### src/rtl/reg_writeback_pkg.sv
// Shared widths and the writeback beat type used by the writeback stage and its ALU buffer.
package reg_writeback_pkg;

  localparam int REG_W             = 5;
  localparam int DATA_W            = 32;
  localparam int REG_CNT           = 32;
  localparam int DEF_ALU_BUF_DEPTH = 2;

  typedef struct packed {
    logic [REG_W-1:0]  dst;
    logic [DATA_W-1:0] dt;
  } wb_beat_t;

endpackage

### src/rtl/reg_writeback_wb_fifo.sv
// Parameterised synchronous FIFO holding ALU results that lost writeback arbitration.
module wb_fifo #(
  parameter int DEPTH = 2,
  parameter int WIDTH = 37
) (
  input  logic                   clk,
  input  logic                   rst,
  input  logic                   push,
  input  logic                   pop,
  input  logic [WIDTH-1:0]       din,
  output logic [WIDTH-1:0]       dout,
  output logic                   full,
  output logic                   empty,
  output logic [$clog2(DEPTH):0] count
);

  localparam int AW = $clog2(DEPTH);

  logic [WIDTH-1:0] mem [DEPTH];
  logic [AW-1:0]    wr_ptr;
  logic [AW-1:0]    rd_ptr;
  logic             do_push;
  logic             do_pop;

  assign full    = (count == ($clog2(DEPTH)+1)'(DEPTH));
  assign empty   = (count == '0);
  assign do_push = push && !full;
  assign do_pop  = pop && !empty;
  assign dout    = mem[rd_ptr];

  // NOTE: storage is not reset; count/pointers alone define validity, so stale data is never observed.
  always_ff @(posedge clk) begin
    if (do_push) mem[wr_ptr] <= din;
  end

  // Power-of-two depth lets the pointers wrap by natural overflow.
  always_ff @(posedge clk or posedge rst) begin
    if (rst) begin
      wr_ptr <= '0;
      rd_ptr <= '0;
      count  <= '0;
    end else begin
      if (do_push) wr_ptr <= wr_ptr + 1'b1;
      if (do_pop)  rd_ptr <= rd_ptr + 1'b1;
      case ({do_push, do_pop})
        2'b10:   count <= count + 1'b1;
        2'b01:   count <= count - 1'b1;
        default: count <= count;
      endcase
    end
  end

endmodule

### src/rtl/reg_writeback.sv
// Register-file writeback arbiter: loads first, then buffered ALU results in order, plus a pending-write scoreboard.
module reg_writeback
  import reg_writeback_pkg::*;
#(
  parameter int ALU_BUF_DEPTH = DEF_ALU_BUF_DEPTH
) (
  input  logic              clk,
  input  logic              rst,
  input  logic              alu_vld,
  input  logic [REG_W-1:0]  alu_dst,
  input  logic [DATA_W-1:0] alu_dt,
  output logic              alu_rdy,
  input  logic              mem_vld,
  input  logic [REG_W-1:0]  mem_dst,
  input  logic [DATA_W-1:0] mem_dt,
  input  logic              issue_vld,
  input  logic [REG_W-1:0]  issue_dst,
  input  logic [REG_W-1:0]  chk_reg1,
  input  logic [REG_W-1:0]  chk_reg2,
  output logic              busy1,
  output logic              busy2,
  output logic [REG_W-1:0]  wr_reg,
  output logic [DATA_W-1:0] wr_dt,
  output logic              reg_wr
);

  localparam int CW = $clog2(ALU_BUF_DEPTH) + 1;

  wb_beat_t           head;
  wb_beat_t           alu_beat;
  wb_beat_t           sel;
  logic               sel_vld;
  logic               buf_push;
  logic               buf_pop;
  logic               buf_full;
  logic               buf_empty;
  logic [CW-1:0]      unused_count;
  logic               alu_acc;
  logic [REG_CNT-1:0] pending;
  logic [REG_CNT-1:0] set_mask;
  logic [REG_CNT-1:0] clr_mask;

  assign alu_beat = '{dst: alu_dst, dt: alu_dt};
  assign alu_rdy  = !buf_full;
  assign alu_acc  = alu_vld && alu_rdy;

  wb_fifo #(
    .DEPTH (ALU_BUF_DEPTH),
    .WIDTH ($bits(wb_beat_t))
  ) u_alu_buf (
    .clk   (clk),
    .rst   (rst),
    .push  (buf_push),
    .pop   (buf_pop),
    .din   (alu_beat),
    .dout  (head),
    .full  (buf_full),
    .empty (buf_empty),
    .count (unused_count)
  );

  // An accepted ALU beat bypasses the buffer only when nothing older or higher priority is waiting.
  // NOTE: every combinational output gets a default first so no path can infer a latch.
  always_comb begin
    sel_vld  = 1'b0;
    sel      = '0;
    buf_push = 1'b0;
    buf_pop  = 1'b0;
    if (mem_vld) begin
      sel_vld  = 1'b1;
      sel      = '{dst: mem_dst, dt: mem_dt};
      buf_push = alu_acc;
    end else if (!buf_empty) begin
      sel_vld  = 1'b1;
      sel      = head;
      buf_pop  = 1'b1;
      buf_push = alu_acc;
    end else if (alu_acc) begin
      sel_vld  = 1'b1;
      sel      = alu_beat;
    end
  end

  always_comb begin
    clr_mask = '0;
    set_mask = '0;
    if (sel_vld)   clr_mask[sel.dst]   = 1'b1;
    if (issue_vld) set_mask[issue_dst] = 1'b1;
    set_mask[0] = 1'b0;
  end

  assign busy1 = pending[chk_reg1];
  assign busy2 = pending[chk_reg2];

  // NOTE: sequential state uses non-blocking assignments so all registers update from pre-edge values.
  always_ff @(posedge clk or posedge rst) begin
    if (rst) begin
      reg_wr  <= 1'b0;
      wr_reg  <= '0;
      wr_dt   <= '0;
      pending <= '0;
    end else begin
      reg_wr  <= sel_vld && (sel.dst != '0);
      if (sel_vld) begin
        wr_reg <= sel.dst;
        wr_dt  <= sel.dt;
      end
      // Applying the set after the clear makes a same-cycle issue win.
      pending <= (pending & ~clr_mask) | set_mask;
    end
  end

endmodule

### config.mk
export PLATFORM = asap7
export DESIGN_NAME = reg_writeback
export DESIGN_NICKNAME = d
export VERILOG_FILES = /design/src/rtl/reg_writeback_pkg.sv /design/src/rtl/reg_writeback_wb_fifo.sv /design/src/rtl/reg_writeback.sv
export SDC_FILE = /design/constraint.sdc
export NUM_CORES = 1
export LEC_CHECK = 0
export BUFFER_PORTS_ARGS = -buffer_cell BUFx2_ASAP7_75t_R
export CAP_MARGIN = 0
export CORE_MARGIN = 2
export CORE_UTILIZATION = 58
export CORNER = BC
export DETAILED_ROUTE_END_ITERATION = 16
export PLACE_DENSITY = 0.82
export SLEW_MARGIN = 20
export SYNTH_ARGS = -nofsm -noshare
export SYNTH_HDL_FRONTEND = slang
export SYNTH_SLANG_ARGS = --single-unit
export TNS_END_PERCENT = 1
### constraint.sdc
# times in ps, capacitances in fF
create_clock -name clk -period 264 [get_ports clk]
set_input_delay 52.8 -clock clk [delete_from_list [all_inputs] [get_ports clk]]
set_output_delay 52.8 -clock clk [all_outputs]
set_load 1 [all_outputs]
==> results of run 1 <==
## per-stage QoR
step / setup TNS (ps) / setup slack, ps
CTS: -25.2 / -13.4
floorplan: 0 / 41.8
finish: -21.1 / -11.1
detailed placement: 0 / 14.7
global route: -32.3 / -16.5
global placement: 0 / 14.9
## critical path, stage by stage, from the launching register on
cell and delay [ps]:
DFFASRHQNx1 53, NAND2x1 8, OA211x2 25, OR3x1 21, AND4x1 14, OR4x1 26
BUFx3 14
## area by class of cell
type                       instances  area, um2
multi-input combinational        537       55.1
tap                              102       2.97
clock buffer                      24       5.66
inverter                         114       5.00
clock inverter                     8      0.831
sequential                       148       49.6
timing repair buffer             179       14.3
tie                               74       3.24
fill                            1017       55.8
## synth_stat cells
master       number
OA21x2           46
AO221x1          36
AO221x2           2
AND4x2            1
OA22x2            1
OAI22x1           5
OAI21x1          10
AOI21x1           3
AND5x1           14
AO21x2            1
DFFHQNx1         74
OR2x2            10
AND3x1           12
XNOR2x2           2
NOR2x1           62
OR4x1             2
AO22x1            4
BUFx6f            4
DFFASRHQNx1      74
OR5x1            15
AND2x2            3
INVx1           114
AO21x1           69
XOR2x2            1
BUFx3             5
AOI221x1          3
NAND2x1         121
AO32x1            1
TIEHIx1           1
OA211x2          69
BUFx2            56
AND4x1           10
AO22x2           10
OR3x1            24
## timing repair
action,in CTS,in global routing
endpoints found under the hold margin,0,0
endpoints found under the setup margin,2,2
resized for setup,2,0
cloned,0,0
pin swaps,9,14
setup buffers,7,11
## logic make-up (layout without fill, tap and decap cells)
logic type	after synthesis	after routing	share of synthesized area (%)
XOR/XNOR	3	3	0.419
other	1	74	0.0381
flip-flops	148	148	43.2
AO/OA/AOI/OAI	260	260	25.7
buffers and inverters	179	325	8.79
AND/OR/NAND/NOR	274	274	21.8
## worst paths after layout
kind / startpoint / endpoint / slack [ps] / depth (start not counted)
min in group asynchronous: rst / wr_dt[9] / 6 / 2
worst max register to register: u_alu_buf.rd_ptr / wr_dt[6] / 23 / 5
max in group asynchronous: rst / pending[18] / 183 / 3
worst min register to register: u_alu_buf.mem[1][21] / u_alu_buf.mem[1][21] / 45 / 2
worst min-delay path: alu_dt[21] / u_alu_buf.mem[0][21] / 5 / 2
worst max-delay path: pending[10] / busy2 / -11 / 6
## metal layers
layer  vias up  wire [um]
M7           -          0
M6           0          0
M5           2        143
M4         119        366
M3         691       1210
M2        4636        866
M1        3346          -
## power by group
part	total (W)	switching, W	leakage (nW)	internal (W)
Combinational	0.00194	0.000924	47.3	0.00102
Clock	0.00101	0.000372	6.20	0.000637
Sequential	0.00186	0.000326	19.7	0.00153
Total	0.00481	0.00162	73.2	0.00319
==> impl_metrics.toml, run 1 <==
[status]
status = "finished with violations"
violations = "negative setup slack"

[sta]
setup_viol = 2
final.setup.worst_slack_ps = -11.1
tightest_slew_ps = 143
whs_ps = 4.80
hold_violations = 0
maxSlewHeadroom_pct = 55.4
grt_setup_unrepaired = "yes"
period_needed_ps = 275
max_freq_ghz = 3.64
period_share_pct = 104
skew_ps = 3.87
slew_violations = 0

[layout]
final_area_um2 = 137
largest_register_ffs = 74
syn2layout_area_growth_pct = 19.1
max_flop_register = "u_alu_buf.mem"
most-common-layout-cells = "133 x BUFx2, 121 x NAND2x1, 113 x INVx1"
nets = 1165
reg_top3 = "u_alu_buf.mem: 74 flops, pending: 32 flops, wr_dt: 32 flops"
n_antenna_cell = 0
final_common_cell = "BUFx2"
final_util_pct = 71.0
drive_gt1_share_pct = 33.1
final_cells = 1186

[die]
die_h_um = 18.1
die_area_um2 = 326
core.rowCount = 51
initial_core_util_pct = 59.6
core_um2 = 193
io_pins = 135
die_w_um = 18.1

[global_route]
groute.usage.overall_pct = 9.37
grt_pass1_vias = 7766
grt.busiest_layer = "M2"
use_m3_pct = 17.9
overflow = 0
grt_pass1_wl_mm = 4.00
grtUsagem4_pct = 3.51
grt_max_degree = 66
grt.m2_usage_pct = 21.0

[route]
antenna_left = 0
route.detailed.drc = 0
viasPerCell = 7.41
drtIter0Drc = 222
dr.pass1.iters = 4
totalWireLength_mm = 2.58
wire_per_inst_um = 2.18
num_vias = 8794

[clock_tree]
cts_buffer_depth = 2
cts_tree = "done"
clock_latency_ps = 62
clkSlewWorstSetupHoldPaths_ps = 14
clock-sinks = 148
cts-root-buf = "BUFx4"
cts_buffers = 17
hold_buffers = 0
h-tree-depth = 4

[placed_design]
gp_congestion = 0.570
hpwl_mm = 1.85
dp_cells = 1136
dpl-instance-area_um2 = 129
port_buffers = 134

[yosys]
yosysWarningCount = 1
synth_seq_cells = 148
synthesis.instances = 865
yosysSeqAreaShare_pct = 43.2
synth_cell_type_count = 34
synth_top_area_cell = "DFFASRHQNx1"
synth_area_leaders = "DFFASRHQNx1 24%, DFFHQNx1 19%, NAND2x1 9.2%"
syn_avg_cell_area_um2 = 0.133
synth_top_area_share_pct = 24.4
syn-cell-area_um2 = 115

[worst_setup_path]
cp_max_fo = 3
critPathArrivalTime_ps = 222
worstSetupEndpointType = "output pin"
cp-start-kind = "register"
required_ps = 211
worstSetupPathType = "reg -> out"

[power]
powerDensity_nw_per_um2 = 35200
finalPower_w = 0.00481
ir_worst_vdd_uv = 10100
leakagePower_nw = 73.2

[hold_path]
hold_path.class = "in -> reg"

[job]
drv_cap = 0
(Power assumes the default switching activity.)
==> run 2: changes to the inputs <==
- CORE_MARGIN: 2 -> default
- CTS_CLUSTER_DIAMETER: default -> 50
- PLACE_DENSITY: 0.82 -> 0.84
==> impl_metrics.toml, run 2 (synthesis gave the netlist of run 1 again) <==
[route]
wl_m4_um = 320
totalWireLength_mm = 2.47
antenna_left = 0
dr.pass1.iters = 4
wl_m3_mm = 1.17
drtIter0Drc = 276
route.detailed.drc = 0
wl_m2_um = 879
viasPerCell = 7.51
num_vias = 8873
wire_per_inst_um = 2.09

[sta]
period_share_pct = 104
max_freq_ghz = 3.64
period_needed_ps = 275
grt_setup_unrepaired = "yes"
maxSlewHeadroom_pct = 51.0
hold_violations = 0
whs_ps = 4.79
setup_viol = 2
tightest_slew_ps = 157
final.setup.worst_slack_ps = -11.0
slew_violations = 0
skew_ps = 3.39

[layout]
syn2layout_area_growth_pct = 19.4
max_flop_register = "u_alu_buf.mem"
drive_gt1_share_pct = 32.9
final_cells = 1182
most-common-layout-cells = "133 x BUFx2, 121 x NAND2x1, 113 x INVx1"
final_common_cell = "BUFx2"
reg_top3 = "u_alu_buf.mem: 74 flops, pending: 32 flops, wr_dt: 32 flops"
final_area_um2 = 137
nets = 1161
largest_register_ffs = 74
n_antenna_cell = 0
fillers = 989

[worst_setup_path]
worstSetupPathType = "reg -> out"
crit-reg2reg-launch = "u_alu_buf.rd_ptr"
rrSetupSlack_ps = 16
required_ps = 211
critPathArrivalTime_ps = 222
worstSetupEndpointType = "output pin"
r2r-end = "wr_dt[5]"
cp-start-kind = "register"
worstRegToRegCells = 5
cp_max_fo = 3

[clock_tree]
cts_buffer_depth = 2
cts_tree = "done"
h-tree-depth = 4
clkSlewWorstSetupHoldPaths_ps = 15
cts-root-buf = "BUFx4"
clock-sinks = 148
clock_latency_ps = 62
cts_buffers = 17

[power]
power.internal_w = 0.00317
ir_worst_vdd_uv = 8870
p_seq_share_pct = 38.9
finalPower_w = 0.00479
leakagePower_nw = 73.0
comb_power_share_pct = 40.1
netSwitchingFraction_pct = 33.7
powerDensity_nw_per_um2 = 34900
p_switching_w = 0.00162
clockPowerShare_pct = 21.0

[global_route]
grt_max_degree = 66
grt.m2_usage_pct = 26.7
grt_pass1_vias = 8045
use_m3_pct = 22.5
overflow = 0
grtUsagem4_pct = 4.04
grt.busiest_layer = "M2"
groute.usage.overall_pct = 11.6
grt_pass1_wl_mm = 3.92

[job]
drv_cap = 0

[die]
die_area_um2 = 258
core_um2 = 193
io_pins = 135
die_h_um = 16.1
core.rowCount = 51
initial_core_util_pct = 59.4
die_w_um = 16.1

[hold_path]
holdCritStartpoint = "alu_dt[20]"
hold_path.class = "in -> reg"
whs_endpoint = "u_alu_buf.mem[0][20]"
hold_depth = 2

[placed_design]
dpl-instance-area_um2 = 129
dp_cells = 1136
hpwl_mm = 1.74
gp_congestion = 0.571
pre_cts_slack_ps = 14.8
port_buffers = 134

[status]
violations = "negative setup slack"
status = "finished with violations"
## run 2: worst max-delay path by stage
stage / from / end / cells past startpoint
floorplan: chk_reg1[1] / busy1 / 6
global placement: chk_reg1[0] / busy1 / 7
detailed placement: chk_reg2[1] / busy2 / 8
CTS: pending[30] / busy2 / 6
global route: pending[2] / busy2 / 6
finish: pending[2] / busy2 / 6
## run 2: power by group through the flow
stage | clock network, W | logic (W) | registers, W
global route | 0.00103 | 0.00201 | 0.00189
global placement | 0 | 0.00181 | 0.00189
CTS | 0.00101 | 0.00191 | 0.00186
detailed placement | 0 | 0.00183 | 0.00190
floorplan | 0 | 0.00158 | 0.00184
finish | 0.00100 | 0.00192 | 0.00186
## run 2: final cells by class
cell class	instances	area, um2	area share (%)
clock buffers	24	5.66	4.13
tie cells	74	3.24	2.36
clock inverters	8	1.40	1.02
multi-input cells	537	55.1	40.2
inverters	114	5.00	3.65
repair buffers	175	14.0	10.2
well taps	102	2.97	2.17
flip-flops and latches	148	49.6	36.2
## run 2: layer usage
layer	part of all wire, %	vias to the layer above
M6	0	0
M1	-	3338
M5	4.0	0
M4	13	108
M3	47	730
M7	0	-
M2	36	4697
## run 2: stage by stage
stage / util (%) / setup TNS, ps
after floorplan: - / 0
after global placement: 66.6 / 0
after detailed placement: 66.6 / 0
after CTS: 70.9 / -20.3
after global routing: 70.9 / -31.8
final: 70.9 / -20.9
## run 2: repair_timing
item | 4_1_cts | 5_1_grt
setup endpoints to repair | 2 | 2
hold buffers | 0 | 0
pin swaps | 5 | 1
setup buffers | 14 | 0
gates resized for setup | 2 | 0
## run 2: worst max-delay path, stage by stage (launching register included)
cell and delay [ps]:
DFFASRHQNx1 53, NAND2x1 8, OA211x2 25, OR3x1 20
AND4x1 13, OR4x1 27, BUFx3 14
==> run 3: changes to the inputs <==
--- a/constraint.sdc
+++ b/constraint.sdc
@@ -4,2 +4,2 @@
 set_output_delay 52.8 -clock clk [all_outputs]
-set_load 1 [all_outputs]
+set_load 10 [all_outputs]
==> impl_metrics.toml, run 3 (synthesis gave the netlist of run 1 again) <==
[route]
wire_per_inst_um = 2.11
route.detailed.drc = 0
totalWireLength_mm = 2.50
wl_m4_um = 303
drtIter0Drc = 296
wl_m2_um = 888
num_vias = 8862
wl_m3_mm = 1.21
viasPerCell = 7.47
antenna_left = 0
dr.pass1.iters = 4

[sta]
grt_setup_unrepaired = "yes"
max_freq_ghz = 3.52
hold_violations = 0
skew_ps = 3.45
period_share_pct = 108
setup_viol = 2
maxSlewHeadroom_pct = 48.8
final.setup.worst_slack_ps = -20.2
tightest_slew_ps = 164
period_needed_ps = 284
slew_violations = 0

[global_route]
overflow = 0
grt_max_degree = 58
grt_pass1_vias = 8034
groute.usage.overall_pct = 11.8
grt_pass1_wl_mm = 3.96

[layout]
most-common-layout-cells = "133 x BUFx2, 121 x NAND2x1, 113 x INVx1"
syn2layout_area_growth_pct = 19.3
final_common_cell = "BUFx2"
drive_gt1_share_pct = 33.1
fillers = 1006
n_antenna_cell = 0
final_area_um2 = 137
final_util_pct = 70.8
max_flop_register = "u_alu_buf.mem"
largest_register_ffs = 74
nets = 1165
reg_top3 = "u_alu_buf.mem: 74 flops, pending: 32 flops, wr_dt: 32 flops"

[status]
status = "finished with violations"
violations = "negative setup slack"

[die]
die_h_um = 16.1
die_w_um = 16.1
core_um2 = 193
core.rowCount = 51
die_area_um2 = 258
initial_core_util_pct = 59.4
io_pins = 135

[job]
drv_cap = 0

[power]
comb_power_share_pct = 45.8
clockPowerShare_pct = 17.8
p_switching_w = 0.00200
powerDensity_nw_per_um2 = 37200
leakagePower_nw = 72.6
p_seq_share_pct = 36.3
finalPower_w = 0.00509
netSwitchingFraction_pct = 39.2
ir_worst_vdd_uv = 9170
power.internal_w = 0.00310

[clock_tree]
clock-sinks = 148
cts_tree = "done"
clock_latency_ps = 62
hold_buffers = 0
cts_buffers = 17
cts_buffer_depth = 2
clkSlewWorstSetupHoldPaths_ps = 14
cts-root-buf = "BUFx4"
h-tree-depth = 4

[worst_setup_path]
critPathArrivalTime_ps = 231
required_ps = 211
worstSetupPathType = "reg -> out"
worstSetupEndpointType = "output pin"
cp-start-kind = "register"
cp_max_fo = 3

[hold_path]
hold_path.class = "in -> reg"

[placed_design]
gp_congestion = 0.572
dpl-instance-area_um2 = 129
hpwl_mm = 1.74
port_buffers = 134
## run 3: metal layers
| metal | vias to the layer above | global-route usage (%) | part of all wire (%) |
|---|---|---|---|
| M4 | 99 | 3.64 | 12 |
| M5 | 0 | 3.81 | 3.9 |
| M2 | 4737 | 27.1 | 35 |
| M7 | - | 0 | 0 |
| M3 | 680 | 23.2 | 48 |
| M6 | 0 | 0 | 0 |
| M1 | 3346 | - | - |
## run 3: worst max-delay path, cell delays in order (launching register included)
cell and delay (ps):
DFFASRHQNx1 53, NAND2x1 10, OA211x2 27, OR3x1 21, AND4x1 13, OR4x1 25
BUFx6f 18
## run 3: final timing paths
| check | startpoint | cells past startpoint | end | slack (ps) |
|---|---|---|---|---|
| max | pending[23] | 6 | busy1 | -20 |
| min | alu_dt[23] | 2 | u_alu_buf.mem[0][23] | 5 |
| max reg2reg | u_alu_buf.rd_ptr | 5 | wr_dt[5] | 22 |
| min reg2reg | pending[30] | 1 | pending[30] | 45 |
| max in group asynchronous | rst | 3 | pending[23] | 180 |
| min in group asynchronous | rst | 2 | wr_dt[7] | 8 |
## run 3: through the flow
step | hold slack, ps | worst slack, ps | std cells | setup TNS (ps)
finish | 4.81 | -20.2 | 1186 | -38.3
global route | 0.858 | -25.2 | 1186 | -49.6
CTS | 3.97 | -18.2 | 1185 | -36.0
detailed placement | 44.4 | 3.45 | 1140 | 0
global placement | 44.0 | 5.07 | 1140 | 0
floorplan | 41.8 | 17.0 | 938 | 0
## run 3: cell type report
type / count / area (um2) / area share [%]
Multi-Input combinational cell: 537 / 55.1 / 40.2
Tap cell: 102 / 2.97 / 2.17
Clock buffer: 22 / 4.78 / 3.49
Tie cell: 74 / 3.24 / 2.36
Sequential cell: 148 / 49.6 / 36.2
Clock inverter: 10 / 1.59 / 1.16
Inverter: 114 / 5.00 / 3.65
Timing Repair Buffer: 179 / 14.6 / 10.7
## run 3: repair_timing
| action | CTS | global route |
|---|---|---|
| setup endpoints to repair | 2 | 2 |
| gates resized for setup | 6 | 0 |
| setup buffers | 13 | 1 |
| hold endpoints to repair | 0 | 0 |
| pin swaps | 5 | 2 |
## run 3: power groups by stage
stage                     clock network [W]  logic [W]  registers, W
after global routing               0.000942    0.00242       0.00187
after detailed placement                  0    0.00225       0.00188
after floorplan                           0    0.00196       0.00184
final                              0.000909    0.00233       0.00185
after CTS                          0.000914    0.00232       0.00185
after global placement                    0    0.00222       0.00188
